**config.mk**
```make
export PLATFORM = ihp-sg13g2
export DESIGN_NAME = pipe_hazard_ctrl_flat
export DESIGN_NICKNAME = d
export VERILOG_FILES = /design/src/rtl/arm_pkg.sv /design/src/rtl/pipe_hazard_ctrl_if.sv /design/src/rtl/hazard_detect.sv /design/src/rtl/pipe_hazard_ctrl.sv /design/src/flat_wrapper.sv
export SDC_FILE = /design/constraint.sdc
export NUM_CORES = 1
export LEC_CHECK = 0
export CELL_PAD_IN_SITES_DETAIL_PLACEMENT = 0
export CELL_PAD_IN_SITES_GLOBAL_PLACEMENT = 1
export CORE_MARGIN = 20
export CORE_UTILIZATION = 49
export CTS_CLUSTER_SIZE = 6
export DETAILED_ROUTE_END_ITERATION = 10
export DONT_BUFFER_PORTS = 1
export PLACE_DENSITY_LB_ADDON = 0.08
export SLEW_MARGIN = 20
export SYNTH_ARGS = -nofsm -noshare
export SYNTH_HDL_FRONTEND = slang
export SYNTH_HIERARCHICAL = 1
export SYNTH_SLANG_ARGS = --single-unit
export TNS_END_PERCENT = 5
```
**constraint.sdc**
```tcl
create_clock -name clk -period 1.5 [get_ports clk]
set_input_delay 0.15 -clock clk [delete_from_list [all_inputs] [get_ports clk]]
set_output_delay 0.15 -clock clk [all_outputs]
set_load 0.02 [all_outputs]
```
**src/rtl/arm_pkg.sv**
```systemverilog
// arm_pkg: shared register-number and hazard-controller state types.
package arm_pkg;
   localparam logic [3:0] PC_REG = 4'd15;
   typedef logic [$bits(PC_REG)-1:0] reg_t;
   typedef enum logic [1:0] {RUN = 2'd0, MEM_WAIT = 2'd1, ERROR = 2'd2} state_t;
endpackage

```
**src/rtl/pipe_hazard_ctrl_if.sv**
```systemverilog
// pipe_hazard_ctrl_if: pipeline stage info in, stall/flush controls out.
interface pipe_hazard_ctrl_if;
   import arm_pkg::*;
   logic forward_en, use_rn_id, two_src_id;
   reg_t src1_id, src2_id, exe_dest, mem_dest;
   logic exe_wb_en, exe_mem_r_en, mem_wb_en, branch_taken, mem_req, mem_ready;
   logic stall_pc, stall_if_id, stall_id_ex, stall_ex_mem;
   logic flush_if_id, flush_id_ex, bubble_mem_wb;
   modport master (
      output forward_en, use_rn_id, two_src_id, src1_id, src2_id, exe_dest, mem_dest,
      output exe_wb_en, exe_mem_r_en, mem_wb_en, branch_taken, mem_req, mem_ready,
      input  stall_pc, stall_if_id, stall_id_ex, stall_ex_mem,
      input  flush_if_id, flush_id_ex, bubble_mem_wb
   );
   modport slave (
      input  forward_en, use_rn_id, two_src_id, src1_id, src2_id, exe_dest, mem_dest,
      input  exe_wb_en, exe_mem_r_en, mem_wb_en, branch_taken, mem_req, mem_ready,
      output stall_pc, stall_if_id, stall_id_ex, stall_ex_mem,
      output flush_if_id, flush_id_ex, bubble_mem_wb
   );
endinterface

```
**src/rtl/hazard_detect.sv**
```systemverilog
// hazard_detect: ID-stage source versus EX/MEM destination data-hazard compare.
module hazard_detect
   import arm_pkg::*;
(
   input  logic forward_en,
   input  logic use_rn_id,
   input  logic two_src_id,
   input  reg_t src1_id,
   input  reg_t src2_id,
   input  reg_t exe_dest,
   input  logic exe_wb_en,
   input  logic exe_mem_r_en,
   input  reg_t mem_dest,
   input  logic mem_wb_en,
   output logic hazard
);
   logic exe_hit, mem_hit;
   assign exe_hit = exe_wb_en & ((use_rn_id & (src1_id == exe_dest)) | (two_src_id & (src2_id == exe_dest)));
   assign mem_hit = mem_wb_en & ((use_rn_id & (src1_id == mem_dest)) | (two_src_id & (src2_id == mem_dest)));
   // with forwarding only a load in EX cannot be bypassed in time
   assign hazard = forward_en ? exe_hit & exe_mem_r_en : exe_hit | mem_hit;
endmodule

```
**src/rtl/pipe_hazard_ctrl.sv**
```systemverilog
// pipe_hazard_ctrl: prioritised stall/flush control with memory-wait timeout and perf counters.
module pipe_hazard_ctrl
   import arm_pkg::*;
#(
   parameter int TIMEOUT = 255,
   parameter int CNT_W = 16
) (
   input  logic             clk,
   input  logic             rst,
   pipe_hazard_ctrl_if.slave hz,
   output logic             mem_timeout,
   output state_t           state,
   output logic [CNT_W-1:0] stall_cycles,
   output logic [CNT_W-1:0] flush_count
);
   localparam int WW = $clog2(TIMEOUT + 1);
   state_t state_nxt;
   logic [WW-1:0] wait_cnt, wait_cnt_nxt, wait_cnt_inc;
   logic hazard, mem_stall, err, hold, run_ok, flush_br, haz_stall;
   hazard_detect u_hazard_detect (
      .forward_en  (hz.forward_en),
      .use_rn_id   (hz.use_rn_id),
      .two_src_id  (hz.two_src_id),
      .src1_id     (hz.src1_id),
      .src2_id     (hz.src2_id),
      .exe_dest    (hz.exe_dest),
      .exe_wb_en   (hz.exe_wb_en),
      .exe_mem_r_en(hz.exe_mem_r_en),
      .mem_dest    (hz.mem_dest),
      .mem_wb_en   (hz.mem_wb_en),
      .hazard      (hazard)
   );
   assign mem_stall = hz.mem_req & ~hz.mem_ready;
   assign err = state == ERROR;
   assign mem_timeout = err;
   assign wait_cnt_inc = wait_cnt + 1'b1;
   always_comb begin
      state_nxt = state;
      wait_cnt_nxt = wait_cnt;
      case (state)
         RUN: begin
            state_nxt = mem_stall ? MEM_WAIT : RUN;
            wait_cnt_nxt = mem_stall ? '0 : wait_cnt;
         end
         MEM_WAIT: begin
            wait_cnt_nxt = mem_stall ? wait_cnt_inc : wait_cnt;
            state_nxt = !mem_stall ? RUN : (wait_cnt_inc == WW'(TIMEOUT - 1)) ? ERROR : MEM_WAIT;
         end
         default: state_nxt = ERROR;
      endcase
      // everything is forced quiet while reset is held
      hold = ~rst & (err | mem_stall);
      run_ok = ~rst & ~err & ~mem_stall;
      flush_br = run_ok & hz.branch_taken;
      haz_stall = run_ok & ~hz.branch_taken & hazard;
      hz.stall_pc = hold | haz_stall;
      hz.stall_if_id = hold | haz_stall;
      hz.stall_id_ex = hold;
      hz.stall_ex_mem = hold;
      hz.flush_if_id = flush_br;
      hz.flush_id_ex = flush_br | haz_stall;
      hz.bubble_mem_wb = hold;
   end
   always_ff @(posedge clk or posedge rst) begin
      if (rst) begin
         state <= RUN;
         wait_cnt <= '0;
         stall_cycles <= '0;
         flush_count <= '0;
      end else begin
         state <= state_nxt;
         wait_cnt <= wait_cnt_nxt;
         if (hz.stall_pc && !(&stall_cycles)) stall_cycles <= stall_cycles + 1'b1;
         if (flush_br && !(&flush_count)) flush_count <= flush_count + 1'b1;
      end
   end
endmodule

```
**src/flat_wrapper.sv**
```systemverilog
// flat-port wrapper written by rule: the top's interface ports become plain ports
module pipe_hazard_ctrl_flat import arm_pkg::*;
#(
   parameter int TIMEOUT = 255,
   parameter int CNT_W = 16
)
  (clk, rst, mem_timeout, state, stall_cycles, flush_count, hz_forward_en, hz_use_rn_id, hz_two_src_id, hz_src1_id, hz_src2_id, hz_exe_dest, hz_mem_dest, hz_exe_wb_en, hz_exe_mem_r_en, hz_mem_wb_en, hz_branch_taken, hz_mem_req, hz_mem_ready, hz_stall_pc, hz_stall_if_id, hz_stall_id_ex, hz_stall_ex_mem, hz_flush_if_id, hz_flush_id_ex, hz_bubble_mem_wb);
  pipe_hazard_ctrl_if hz_i ();
  input  logic clk;
  input  logic rst;
  output logic mem_timeout;
  output state_t state;
  output logic [CNT_W-1:0] stall_cycles;
  output logic [CNT_W-1:0] flush_count;
  input wire logic [$bits(hz_i.forward_en)-1:0] hz_forward_en;
  input wire logic [$bits(hz_i.use_rn_id)-1:0] hz_use_rn_id;
  input wire logic [$bits(hz_i.two_src_id)-1:0] hz_two_src_id;
  input wire logic [$bits(hz_i.src1_id)-1:0] hz_src1_id;
  input wire logic [$bits(hz_i.src2_id)-1:0] hz_src2_id;
  input wire logic [$bits(hz_i.exe_dest)-1:0] hz_exe_dest;
  input wire logic [$bits(hz_i.mem_dest)-1:0] hz_mem_dest;
  input wire logic [$bits(hz_i.exe_wb_en)-1:0] hz_exe_wb_en;
  input wire logic [$bits(hz_i.exe_mem_r_en)-1:0] hz_exe_mem_r_en;
  input wire logic [$bits(hz_i.mem_wb_en)-1:0] hz_mem_wb_en;
  input wire logic [$bits(hz_i.branch_taken)-1:0] hz_branch_taken;
  input wire logic [$bits(hz_i.mem_req)-1:0] hz_mem_req;
  input wire logic [$bits(hz_i.mem_ready)-1:0] hz_mem_ready;
  output wire logic [$bits(hz_i.stall_pc)-1:0] hz_stall_pc;
  output wire logic [$bits(hz_i.stall_if_id)-1:0] hz_stall_if_id;
  output wire logic [$bits(hz_i.stall_id_ex)-1:0] hz_stall_id_ex;
  output wire logic [$bits(hz_i.stall_ex_mem)-1:0] hz_stall_ex_mem;
  output wire logic [$bits(hz_i.flush_if_id)-1:0] hz_flush_if_id;
  output wire logic [$bits(hz_i.flush_id_ex)-1:0] hz_flush_id_ex;
  output wire logic [$bits(hz_i.bubble_mem_wb)-1:0] hz_bubble_mem_wb;
  assign hz_i.forward_en = hz_forward_en;
  assign hz_i.use_rn_id = hz_use_rn_id;
  assign hz_i.two_src_id = hz_two_src_id;
  assign hz_i.src1_id = hz_src1_id;
  assign hz_i.src2_id = hz_src2_id;
  assign hz_i.exe_dest = hz_exe_dest;
  assign hz_i.mem_dest = hz_mem_dest;
  assign hz_i.exe_wb_en = hz_exe_wb_en;
  assign hz_i.exe_mem_r_en = hz_exe_mem_r_en;
  assign hz_i.mem_wb_en = hz_mem_wb_en;
  assign hz_i.branch_taken = hz_branch_taken;
  assign hz_i.mem_req = hz_mem_req;
  assign hz_i.mem_ready = hz_mem_ready;
  assign hz_stall_pc = hz_i.stall_pc;
  assign hz_stall_if_id = hz_i.stall_if_id;
  assign hz_stall_id_ex = hz_i.stall_id_ex;
  assign hz_stall_ex_mem = hz_i.stall_ex_mem;
  assign hz_flush_if_id = hz_i.flush_if_id;
  assign hz_flush_id_ex = hz_i.flush_id_ex;
  assign hz_bubble_mem_wb = hz_i.bubble_mem_wb;
  pipe_hazard_ctrl #(.TIMEOUT(TIMEOUT), .CNT_W(CNT_W)) u_core (.clk(clk), .rst(rst), .hz(hz_i), .mem_timeout(mem_timeout), .state(state), .stall_cycles(stall_cycles), .flush_count(flush_count));
endmodule
```
After elaboration in Yosys (flattened, before gate mapping) --
Index checks and enable logic that the tools add are counted.
Storage, ports and cells: bits in registers 42, output and inout port bits 42, word-level logic and storage cells 58
Cells by class: $add $sub $neg 3, eq/ne operators 9, mux-type cells 8, bitwise operators 25, reductions and logical operators 9
Operators with widths (number):
- adder 16 x 1 -> 16 bit, second input constant | 2
- AND reduction 16 bit | 2
- equality test 4 bit | 4
- 2-to-1 mux 8 bit | 2
- one-hot mux 8 bit (2 select lines) | 1
- AND 1 bit | 14
- adder 8 x 1 -> 8 bit, second input constant | 1
- equality test 8 bit, second input constant | 1
- OR 1 bit | 6
- NOT 1 bit | 5
- 2-to-1 mux 2 bit | 2
- != test 2 x 1 -> 1 bit, second input constant | 2
- one-hot mux 2 bit (2 select lines) | 1
- AND reduction 3 bit | 1
- equality test 2 x 1 -> 1 bit, second input constant | 1
- equality test 2 bit, second input constant | 1
- logical AND 1 bit | 2
- zero test 1 bit | 2
- zero test 2 bit | 1
- 2-to-1 mux 1 bit | 2
- nonzero test 2 bit | 1

Logic depth before layout (Yosys ltp) --
Gate-level depths: netlist (run 1).
depth in word-level cells 9, depth in mapped cells 9

Modules after synthesis --
Netlist (run 1), hierarchy kept.
By module, submodules not included:
- pipe_hazard_ctrl | times used 1, cells an instance 213, area an instance 3792.1 µm²
- hazard_detect | times used 1, cells an instance 32, area an instance 408.1 µm²

Worst setup path after synthesis (run 1) --
OpenSTA, ideal clock, no wires.
path type input -> register, start point input port hz_exe_dest[3], end point register u_core.stall_cycles[1], library setup time 125 ps, data arrival time 1287 ps, setup slack 89 ps, stages on the path 9, cells stage by stage xor2_1 -> nor3_2 -> nand4_1 -> a22oi_1 -> nor2b_1 -> nor3_1 -> nor2_1 -> nand3_1 -> xnor2_1
On the way: longest elaborated chain between the ends 9, elaborated cells on any way between the ends 12, those cells by class eq/ne: 2; mux: 1; bitwise: 8; reduce/logical: 1
RTL lines:
- from (decl) | line flat_wrapper.sv:20 | input wire logic [$bits(hz_i.exe_dest)-1:0] hz_exe_dest;
- equality test 4 bit | line hazard_detect.sv:18 | assign exe_hit = exe_wb_en & ((use_rn_id & (src1_id == exe_dest)) | (two_src_id & (src2_id == exe_dest)));
- AND 1 bit | line hazard_detect.sv:18
- OR 1 bit (*) | line hazard_detect.sv:18
- AND 1 bit (*) | line hazard_detect.sv:18
- OR 1 bit or AND 1 bit (tied branches) | line hazard_detect.sv:21 | assign hazard = forward_en ? exe_hit & exe_mem_r_en : exe_hit | mem_hit;
- 2-to-1 mux 1 bit (*) | line hazard_detect.sv:21
- via u_core.hazard | line pipe_hazard_ctrl.sv:19 | logic hazard, mem_stall, err, hold, run_ok, flush_br, haz_stall;
- AND 1 bit (*) | line pipe_hazard_ctrl.sv:55 | haz_stall = run_ok & ~hz.branch_taken & hazard;
- OR 1 bit (*)
- via hz_stall_if_id | line flat_wrapper.sv:29 | output wire logic [$bits(hz_i.stall_if_id)-1:0] hz_stall_if_id;
- logical AND 1 bit (*) | line pipe_hazard_ctrl.sv:73 | if (hz.stall_pc && !(&stall_cycles)) stall_cycles <= stall_cycles + 1'b1;
- to (signal assigned) | line pipe_hazard_ctrl.sv:73
- to (decl) | line pipe_hazard_ctrl.sv:13 | output logic [CNT_W-1:0] stall_cycles,
The timed path passes the listed nets; every way through them passes the cells marked *. A chain may end at the register's enable or synchronous reset.

Worst setup path in the final report (run 1) --
start point input port hz_exe_dest[3], end point output port hz_stall_pc
On the way: longest elaborated chain between the ends 8, elaborated cells on any way between the ends 11, those cells by class eq/ne: 2; mux: 1; bitwise: 8
RTL lines:
- equality test 4 bit | line hazard_detect.sv:18
- AND 1 bit | line hazard_detect.sv:18
- OR 1 bit (*) | line hazard_detect.sv:18
- AND 1 bit (*) | line hazard_detect.sv:18
- OR 1 bit or AND 1 bit (tied branches) | line hazard_detect.sv:21
- 2-to-1 mux 1 bit (*) | line hazard_detect.sv:21
- via u_core.hazard | line pipe_hazard_ctrl.sv:19
- AND 1 bit (*) | line pipe_hazard_ctrl.sv:55
- OR 1 bit (*)
- to (decl) | line flat_wrapper.sv:28 | output wire logic [$bits(hz_i.stall_pc)-1:0] hz_stall_pc;
Marks and branches as above.

==> key figures, run 1 <==
Clock tree
  • Clock buffers created by TritonCTS: 9
  • Post-CTS Setup Bufs: 0
  • Deepest clock path buffer count: 2
  • H-tree levels: 3
  • TritonCTS clock tree: done
  • Reg clk slew, reported paths: roughly 0.04 ns
  • Clk root buf: buf_4
  • Worst-skew pair later-pin latency: 0.23 ns
  • Clk sinks: 42
  • Cts hold-fix bufs: 0

Setup path
  • Highest net fanout along the worst path: 4
  • Crit start category: input port
  • Critical Path AT: approximately 1.3 ns
  • Flop2flop setup slack: ~0.20 ns
  • CP Class: input port to output pin
  • Endpoint class of the critical path: output pin
  • Reg-to-Reg Start: u_core/stall_cycles[0]
  • Worst setup path startpoint: hz_exe_dest[3]
  • Reg2reg end: u_core/stall_cycles[9]
  • WP data required: 1.35 ns
  • Worst-case reg-to-reg path depth: 6

Timing
  • Clock period minus worst slack: approximately 1.4 ns
  • Slew margin rel.: a little under 90%
  • Final Hold Viols: 0
  • Count of final setup violators: 0
  • Worst Tran Pin Value: ~0.31 ns
  • RSZ-0062 raised after global routing: false
  • Final Max Tran Viols: 0
  • Setup WS post-layout: a little over 0.08 ns
  • WHS: 0.112 ns
  • Fmax: 705 MHz
  • Max-fanout violation count: 0
  • Crit share post-route: around 95%
  • Clock Skew: ~0.0047 ns

Die
  • DIE HEIGHT: 133 um
  • # rows: 23
  • Core area: 8010 sq um
  • Die ar.: between 15000 and 20000 sq um
  • Die Wd: 133 um
  • Tapcells: 0
  • Top Ports: around 70
  • Initial Util: a little over half

Finish
  • # fillers: between 400 and 500
  • Nets: ~310
  • Synth-to-Final Area Change: 8.25%
  • Design area: ~4500 sq um
  • Multi-input logic area: between 2000 and 2500 sq um
  • Final Util: between 50% and 60%
  • Proportion of layout cells with a drive suffix above 1: 7.75%
  • N_diodes: 0
  • Storage element area: around 2100 sq um

GRT
  • Initial antenna violation count: 0
  • Number of global-route vias before repair: 1945
  • Largest net degree at the start of global routing: 10
  • Total gr overflow: 0
  • GRT Util Overall: under 10%
  • First-pass GRT wire length: between 10000 and 15000 um

Route
  • DR WL/cell: 28.9 um
  • Via/cell ratio: around 6.8
  • Vias: approximately 1900
  • Iteration-0 DRC Markers: slightly above 90
  • Final ANT Viol Nets: 0
  • Final WL: about 8200 um
  • Total iterations of the first detailed-routing run: 4
  • DRC errors left: 0

Place
  • # port buffers: 0
  • DPL Wire Length: 6650 um
  • GP Congestion: 0.522
  • Pre-CTS WS: -0.0931 ns
  • Placed cell areas: between 4000 and 5000 sq um

Synth
  • Cells after Synth: between 200 and 250
  • Synth top area share: about half
  • Synthesized area per cell: about 17 sq um
  • Syn nets: between 200 and 300
  • Unique masters post-synth: 31
  • Flop and latch count out of synthesis: between 40 and 50
  • Most common flop cell mapped by yosys: dfrbpq_1
  • Seq/Total Area, Yosys: ~49%
  • Area contributors post-synth: dfrbpq_1 49%, xor2_1 5.5%, xnor2_1 4.5%, a21oi_1 3.9%, and3_1 3.3%
  • Synth area leader: dfrbpq_1
  • Combined area of all synthesized cells: 4200 sq um
  • Yosys warnings: 5

Power
  • Power Density: around 560 nW/um^2
  • Leakage: between 200 and 250 nW
  • Worst IR drop on VDD: roughly 4.7 mV

Worst hold path
  • Worst hold path type: input port to register
  • WHS Path Cells: 3
  • Worst-case hold path end point: u_core/stall_cycles[2]
  • Worst Hold Launch: rst

Run status
  • Status: completed

Run
  • Max-cap violations: 0
cells in the mapped netlist (2+ instances only):
cell type	number
dfrbpq_1	42
nor2_1	19
a21oi_1	18
xor2_1	16
o21ai_1	13
xnor2_1	13
nand2_1	12
nand4_1	12
nor3_1	12
and3_1	11
inv_1	9
nand3_1	9
and2_1	7
and4_1	7
nand2b_1	7
a21o_1	5
buf_1	5
mux2_1	4
nor2b_1	4
a22oi_1	3
nor4_2	3
nand3b_1	2
nor2b_2	2
nor4_1	2
or2_1	2
power breakdown:
group	internal, W	switching, W
clock network	0.000232	0.000259
logic	0.000116	0.000200
registers	0.00168	0.0000787
total	0.00203	0.000538
metal layers:
layer	GRT usage [%]	up-vias	routed length (um)
Metal5	0	-	0
Metal4	0.0268	0	146
Metal3	10.2	45	3480
Metal2	17.3	898	4590
Metal1	-	978	-
critical path: stages:
cell,delay [ns]
xor2_1,0.10
nor3_2,0.12
nand4_1,0.13
a22oi_1,0.15
nor2b_1,0.14
nor3_1,0.10
buf_1,0.11
nor2_2,0.10
buf_4,0.15
what timing repair did:
item,CTS,global route
hold endpoints to repair,0,0
gates resized for setup,0,3
setup endpoints to repair,0,2
worst max-delay path by stage:
stage | to | cells past startpoint
floorplan | u_core/stall_cycles[1] | 9
global placement | u_core/stall_cycles[4] | 10
detailed placement | u_core/stall_cycles[4] | 10
CTS | hz_stall_pc | 9
global route | hz_stall_pc | 9
finish | hz_stall_pc | 9
cell usage in the layout (no fill, tap or decap), types with 10 or more instances in the layout:
cell and instances:
dfrbpq_1 42, buf_1 26, a21oi_1 18, nor2_1 18, xor2_1 16, inv_1 15
xnor2_1 13, o21ai_1 13, nand4_1 12, nor3_1 12, nand2_1 12, and3_1 11
buf_4 10
area by class of cell:
cell class | count | area share, %
Clock buffer | 9 | 2.87
Clock inverter | 6 | 0.718
Inverter | 9 | 1.08
Multi-Input combinational cell | 188 | 45.0
Sequential cell | 42 | 45.3
Timing Repair Buffer | 30 | 5.07
flip-flops by register name, indices dropped and copies added, names as in the netlist:
register / flops
u_core/wait_cnt: 8
u_core/state: 2
u_core/stall_cycles: 16
u_core/flush_count: 16
cells by family (layout without fill, tap and decap cells):
group | Yosys count | after routing | synth area share, %
AND/OR/NAND/NOR | 115 | 115 | 27.6
multiplexers | 4 | 4 | 1.73
buffers and inverters | 15 | 54 | 2.38
flip-flops | 42 | 42 | 49.0
AO/OA/AOI/OAI | 40 | 40 | 9.33
XOR/XNOR | 29 | 29 | 10.0
through the flow:
| stage | TNS [ns] | instances | power [W] |
|---|---|---|---|
| finish | 0 | 284 | 0.00256 |
| detailed placement | -0.277 | 269 | 0.00210 |
| global placement | 0 | 269 | 0.00208 |
| floorplan | 0 | 245 | 0.00199 |
| global route | 0 | 284 | 0.00266 |
| CTS | 0 | 284 | 0.00258 |
(Power assumes the default switching activity.)
==> inputs of run 2 (changes only) <==
--- a/config.mk
+++ b/config.mk
@@ -5,10 +5,8 @@
 export SDC_FILE = /design/constraint.sdc
 export NUM_CORES = 1
 export LEC_CHECK = 0
-export CELL_PAD_IN_SITES_DETAIL_PLACEMENT = 0
-export CELL_PAD_IN_SITES_GLOBAL_PLACEMENT = 1
 export CORE_MARGIN = 20
-export CORE_UTILIZATION = 49
+export CORE_UTILIZATION = 60
 export CTS_CLUSTER_SIZE = 6
 export DETAILED_ROUTE_END_ITERATION = 10
 export DONT_BUFFER_PORTS = 1
==> run 2 against run 1 <==
Die area decreased by 13%. Global-route usage is 0.51 points higher. Critical endpoint is now u_core/flush_count[14]. Power shrank 0.44%. Critical path depth decreased by 4. Combinational power is 15% lower. Worst hold slack got worse by 0.00067 ns. Via count is 2.1% lower. Clock power hardly changed. Design area down 1.4%. Utilization grew 11 points. Final cell count is 3.2% lower. Routed wire length is 4.6% lower.
==> key figures, run 2 (same netlist as run 1, synthesis figures left out) <==
Route
  • Final WL: roughly 7800 um
  • Vias: roughly 1900
  • DRC errors left: 0
  • Iteration-0 DRC Markers: 143
  • DR WL/cell: 28.5 um
  • Total iterations of the first detailed-routing run: 4
  • Via/cell ratio: around 7
  • Final ANT Viol Nets: 0

Worst hold path
  • Worst hold path type: input port to register

GRT
  • Initial antenna violation count: 0
  • Largest net degree at the start of global routing: 10
  • Metal2 Use GR: roughly 20%
  • Most Crowded Layer GR: Metal2
  • GRT Util Overall: between 7 and 8%
  • Total gr overflow: 0
  • Number of global-route vias before repair: between 1500 and 2000
  • First-pass GRT wire length: between 10000 and 15000 um
  • Metal4 usage: 0.0306%
  • Metal3 usage: ~10%

Place
  • # port buffers: 0
  • GP Congestion: approximately 0.56
  • DPL Wire Length: roughly 6500 um
  • Pre-CTS WS: -0.0682 ns

Timing
  • Worst Tran Pin Value: 0.314 ns
  • Slew margin rel.: 87.5%
  • RSZ-0062 raised after global routing: false
  • WHS: between 0.1 and 0.15 ns
  • Fmax: around 720 MHz
  • Clock Skew: around 0.0064 ns
  • Setup WS post-layout: 0.114 ns
  • Final Hold Viols: 0
  • Crit share post-route: 92.4%
  • Count of final setup violators: 0
  • Clock period minus worst slack: approximately 1.4 ns
  • Max-fanout violation count: 0
  • Final Max Tran Viols: 0

Clock tree
  • Clk root buf: buf_4
  • Post-CTS Setup Bufs: 0
  • TritonCTS clock tree: done
  • Worst-skew pair later-pin latency: ~0.22 ns
  • Clock buffers created by TritonCTS: 9
  • H-tree levels: 3
  • Reg clk slew, reported paths: 0.05 ns
  • Clk sinks: between 40 and 50
  • Deepest clock path buffer count: 2

Finish
  • Most frequent cells in the layout: 42 x dfrbpq_1, 19 x buf_1, 18 x a21oi_1, 18 x nor2_1, 16 x xor2_1
  • Commonest non-fill, non-tap cell in the layout: dfrbpq_1
  • Multi-input logic area: approximately 2000 sq um
  • Proportion of layout cells with a drive suffix above 1: slightly above 7%
  • Nets: around 300
  • Largest regs: u_core/flush_count: 16 flops, u_core/stall_cycles: 16 flops, u_core/wait_cnt: 8 flops
  • Synth-to-Final Area Change: 6.74%
  • # fillers: 312
  • N_diodes: 0
  • Storage element area: between 2000 and 2500 sq um
  • Final Util: about 68%

Die
  • Die Wd: about 120 um
  • DIE HEIGHT: ~120 um
  • Die ar.: between 15000 and 20000 sq um
  • Top Ports: 69
  • Initial Util: between 60% and 70%
  • Core area: 6590 sq um
  • Tapcells: 0
  • # rows: 21

Setup path
  • Endpoint class of the critical path: register
  • WP data required: 1.60 ns
  • Crit start category: register
  • CP Class: register to register
  • Critical Path AT: approximately 1.5 ns
  • Highest net fanout along the worst path: 5

Power
  • Leakage: 153 nW
  • Worst IR drop on VDD: 4.52 mV
  • Power Density: 569 nW/um^2
  • Overall Power: 0.00255 W

Run status
  • Status: completed

Run
  • Max-cap violations: 0
-- run 2: changes by cell type in the layout (fill, tap and decap cells not counted) --
cell	change
buf_2	-3
buf_4	+1
buf_1	-7
-- run 2: routing by layer --
| metal | part of all wire, % | vias up | routed length [um] |
|---|---|---|---|
| Metal5 | 0 | - | 0 |
| Metal4 | 2.8 | 0 | 220 |
| Metal3 | 41 | 58 | 3180 |
| Metal2 | 57 | 862 | 4440 |
| Metal1 | - | 960 | - |
-- run 2: final timing paths --
| kind | cells past startpoint | to | slack (ns) | from |
|---|---|---|---|---|
| worst max-delay path | 5 | u_core/flush_count[14] | 0.11 | u_core/flush_count[3] |
| worst min-delay path | 3 | u_core/stall_cycles[15] | 0.11 | rst |
| worst max register to register | 5 | u_core/flush_count[14] | 0.11 | u_core/flush_count[3] |
| worst min register to register | 1 | u_core/wait_cnt[6] | 0.34 | u_core/wait_cnt[6] |
| max in group asynchronous | 3 | u_core/stall_cycles[2] | 0.85 | rst |
| min in group asynchronous | 1 | u_core/flush_count[10] | 0.23 | rst |
-- run 2: per-stage QoR --
step	instance area (sq um)	cells	TNS [ns]
final	4480	275	0
after detailed placement	4310	260	-0.212
after global routing	4480	275	0
after CTS	4470	275	0
after floorplan	4200	245	0
after global placement	4310	260	-0.0149
-- run 2: worst max-delay path: stages, from the launching register on --
cell	delay, ns
dfrbpq_1	0.27
and3_1	0.22
nand4_1	0.25
nor4_2	0.23
nand3_1	0.14
mux2_1	0.15
-- run 2: repair_timing --
| item | CTS | global route |
|---|---|---|
| endpoints found under the setup margin | 0 | 4 |
| hold buffers | 0 | 0 |
| resized for setup | 0 | 3 |
-- run 2: final cells by class --
| type | instances | share of cell area (%) |
|---|---|---|
| Clock buffer | 9 | 2.91 |
| Inverter | 9 | 1.09 |
| Timing Repair Buffer | 21 | 3.72 |
| Clock inverter | 6 | 0.728 |
| Sequential cell | 42 | 45.9 |
| Multi-Input combinational cell | 188 | 45.6 |
-- run 2: report_power, final --
| group | total (W) | switching [W] | internal (W) |
|---|---|---|---|
| registers | 0.00180 | 0.000119 | 0.00168 |
| clock network | 0.000488 | 0.000256 | 0.000233 |
| logic | 0.000268 | 0.000160 | 0.000108 |
==> inputs of run 3 (changes only) <==
--- a/config.mk
+++ b/config.mk
@@ -5,8 +5,10 @@
 export SDC_FILE = /design/constraint.sdc
 export NUM_CORES = 1
 export LEC_CHECK = 0
+export CELL_PAD_IN_SITES_DETAIL_PLACEMENT = 2
+export CELL_PAD_IN_SITES_GLOBAL_PLACEMENT = 2
 export CORE_MARGIN = 20
-export CORE_UTILIZATION = 60
+export CORE_UTILIZATION = 40
 export CTS_CLUSTER_SIZE = 6
 export DETAILED_ROUTE_END_ITERATION = 10
 export DONT_BUFFER_PORTS = 1
==> run 3 against run 2 <==
Critical path type is now input port to output pin. Utilization is 23 points lower. Setup slack worse by 0.043 ns. Fmax is 3.0% lower. Design area is 1.1% higher. Global-route usage is 0.59 points lower. First-iteration DRC count is 42% lower. Routed wire length is 18% higher. Combinational power is 2% lower. Sequential power hardly changed. Non-clock buffer count is 7 higher. Critical path depth is 4 higher.
==> key figures, run 3 (same netlist as run 1, synthesis figures left out) <==
Run status
  • Status: completed

GRT
  • Largest net degree at the start of global routing: 10
  • Number of global-route vias before repair: 2000
  • Total gr overflow: 0
  • Initial antenna violation count: 0
  • First-pass GRT wire length: about 14000 um
  • GRT Util Overall: ~6.6%

Place
  • DPL Wire Length: about 7600 um
  • Placed cell count: 267
  • GP Congestion: around 0.52
  • Pre-CTS WS: -0.0668 ns
  • # port buffers: 0

Worst hold path
  • Worst Hold Launch: hz_mem_ready
  • Worst hold path type: input port to register

Timing
  • Crit share post-route: 95.3%
  • Slew margin rel.: 89.8%
  • Setup WS post-layout: around 0.07 ns
  • Fmax: approximately 700 MHz
  • Final Max Tran Viols: 0
  • Worst Tran Pin Value: 0.257 ns
  • Final Hold Viols: 0
  • Clock Skew: between 0.006 and 0.007 ns
  • Max-fanout violation count: 0
  • RSZ-0062 raised after global routing: true
  • Count of final setup violators: 0
  • Clock period minus worst slack: 1.43 ns

Setup path
  • Critical Path AT: ~1.3 ns
  • Worst path max stage delay: between 0.15 and 0.2 ns
  • WP data required: 1.35 ns
  • CP Class: input port to output pin
  • Worst path slowest cell: buf_2
  • Worst setup path startpoint: hz_exe_dest[1]
  • Endpoint class of the critical path: output pin
  • Crit start category: input port
  • Cell breakdown of the critical path: xor2_1 -> nor3_2 -> nand4_1 -> a22oi_1 -> nor2b_1 -> nor3_1 -> buf_1 -> nor2_1 -> buf_2
  • Highest net fanout along the worst path: 4
  • Reg-to-Reg Start: u_core/stall_cycles[0]

Die
  • Core area: between 10000 and 15000 sq um
  • Tapcells: 0
  • Die ar.: 20300 sq um
  • DIE HEIGHT: roughly 140 um
  • Top Ports: 69
  • Initial Util: a little over two fifths
  • Die Wd: about 140 um
  • # rows: 26

Route
  • Via/cell ratio: roughly 6.6
  • Final ANT Viol Nets: 0
  • Vias: 1850
  • DRC errors left: 0
  • Iteration-0 DRC Markers: between 80 and 90
  • DR WL/cell: 32.8 um
  • Final WL: around 9200 um
  • Total iterations of the first detailed-routing run: 4

Power
  • Switching share of power: a little over a fifth
  • Sequential power share: 70.2%
  • Power Density: 566 nW/um^2
  • Psw: roughly 0.00055 W
  • Comb power frac: 10.2%
  • Leakage: 352 nW
  • Cell-internal power: 0.00201 W
  • Clk network pwr share: 19.6%
  • Worst IR drop on VDD: around 3.5 mV

Finish
  • Synth-to-Final Area Change: 7.86%
  • Commonest non-fill, non-tap cell in the layout: dfrbpq_1
  • Proportion of layout cells with a drive suffix above 1: 7.80%
  • N_diodes: 0
  • Nets: about 310
  • Most frequent cells in the layout: 42 x dfrbpq_1, 24 x buf_1, 19 x nor2_1, 18 x a21oi_1, 16 x xor2_1
  • # fillers: ~670
  • Final Non-Filler Cells: around 280
  • Largest regs: u_core/flush_count: 16 flops, u_core/stall_cycles: 16 flops, u_core/wait_cnt: 8 flops

Run
  • Max-cap violations: 0

Clock tree
  • H-tree levels: 3
  • Cts hold-fix bufs: 0
  • TritonCTS clock tree: done
  • Clk root buf: buf_4
  • Deepest clock path buffer count: 2
  • Worst-skew pair later-pin latency: around 0.24 ns
  • Reg clk slew, reported paths: ~0.040 ns
  • Clock buffers created by TritonCTS: 9
  • Clk sinks: 42
-- run 3: cell type report --
class                           instances  area [sq um]  share of cell area (%)
Clock buffer                            9           131                    2.88
Clock inverter                          6          32.7                   0.721
Inverter                                9          49.0                    1.08
Multi-Input combinational cell        188          2050                    45.3
Sequential cell                        42          2060                    45.4
Timing Repair Buffer                   28           210                    4.65
-- run 3: worst max-delay path, delay by kind of cell --
family | cells | cell delay, ns
simple gates | 5 | 0.62
compound gates | 1 | 0.13
buf+inv | 2 | 0.28
xor+xnor | 1 | 0.11
-- run 3: through the flow --
step / utilization (%) / hold slack (ns) / TNS [ns] / total power [W] / area, sq um
4_1_cts: 45.0 / 0.106 / 0 / 0.00260 / 4520
3_3_place_gp: 43.4 / 0.328 / 0 / 0.00206 / 4360
2_1_floorplan: - / 0.295 / 0 / 0.00199 / 4200
6_report: 45.1 / 0.117 / 0 / 0.00256 / 4530
5_1_grt: 45.1 / 0.0919 / -0.0464 / 0.00268 / 4530
3_5_place_dp: 43.4 / 0.335 / -0.219 / 0.00209 / 4360
-- run 3: path summary, 6_finish.rpt --
check                      depth (start not counted)  slack (ns)                      end
max                                                9        0.07           hz_stall_if_id
min reg2reg                                        1        0.34       u_core/wait_cnt[6]
max reg2reg                                        7        0.16  u_core/stall_cycles[14]
max in group asynchronous                          3        0.87  u_core/stall_cycles[15]
min                                                2        0.12          u_core/state[1]
min in group asynchronous                          1        0.16          u_core/state[0]
-- run 3: layer usage --
layer | GRT usage [%] | wire (um) | vias to the layer above
Metal3 | 8.93 | 3630 | 4
Metal4 | 0 | 26 | 0
Metal2 | 18.5 | 5580 | 873
Metal5 | 0 | 0 | -
Metal1 | - | - | 973
-- run 3: what timing repair did --
action | 4_1_cts | 5_1_grt
resized for setup | 0 | 3
setup buffers | 0 | 0
setup endpoints to repair | 0 | 5
-- run 3: power groups by stage --
stage          clock network (W)  logic, W  registers (W)
6_report                0.000503  0.000262        0.00180
5_1_grt                 0.000568  0.000293        0.00182
4_1_cts                 0.000525  0.000265        0.00181
3_5_place_dp                   0  0.000263        0.00183
3_3_place_gp                   0  0.000244        0.00182
2_1_floorplan                  0  0.000156        0.00183
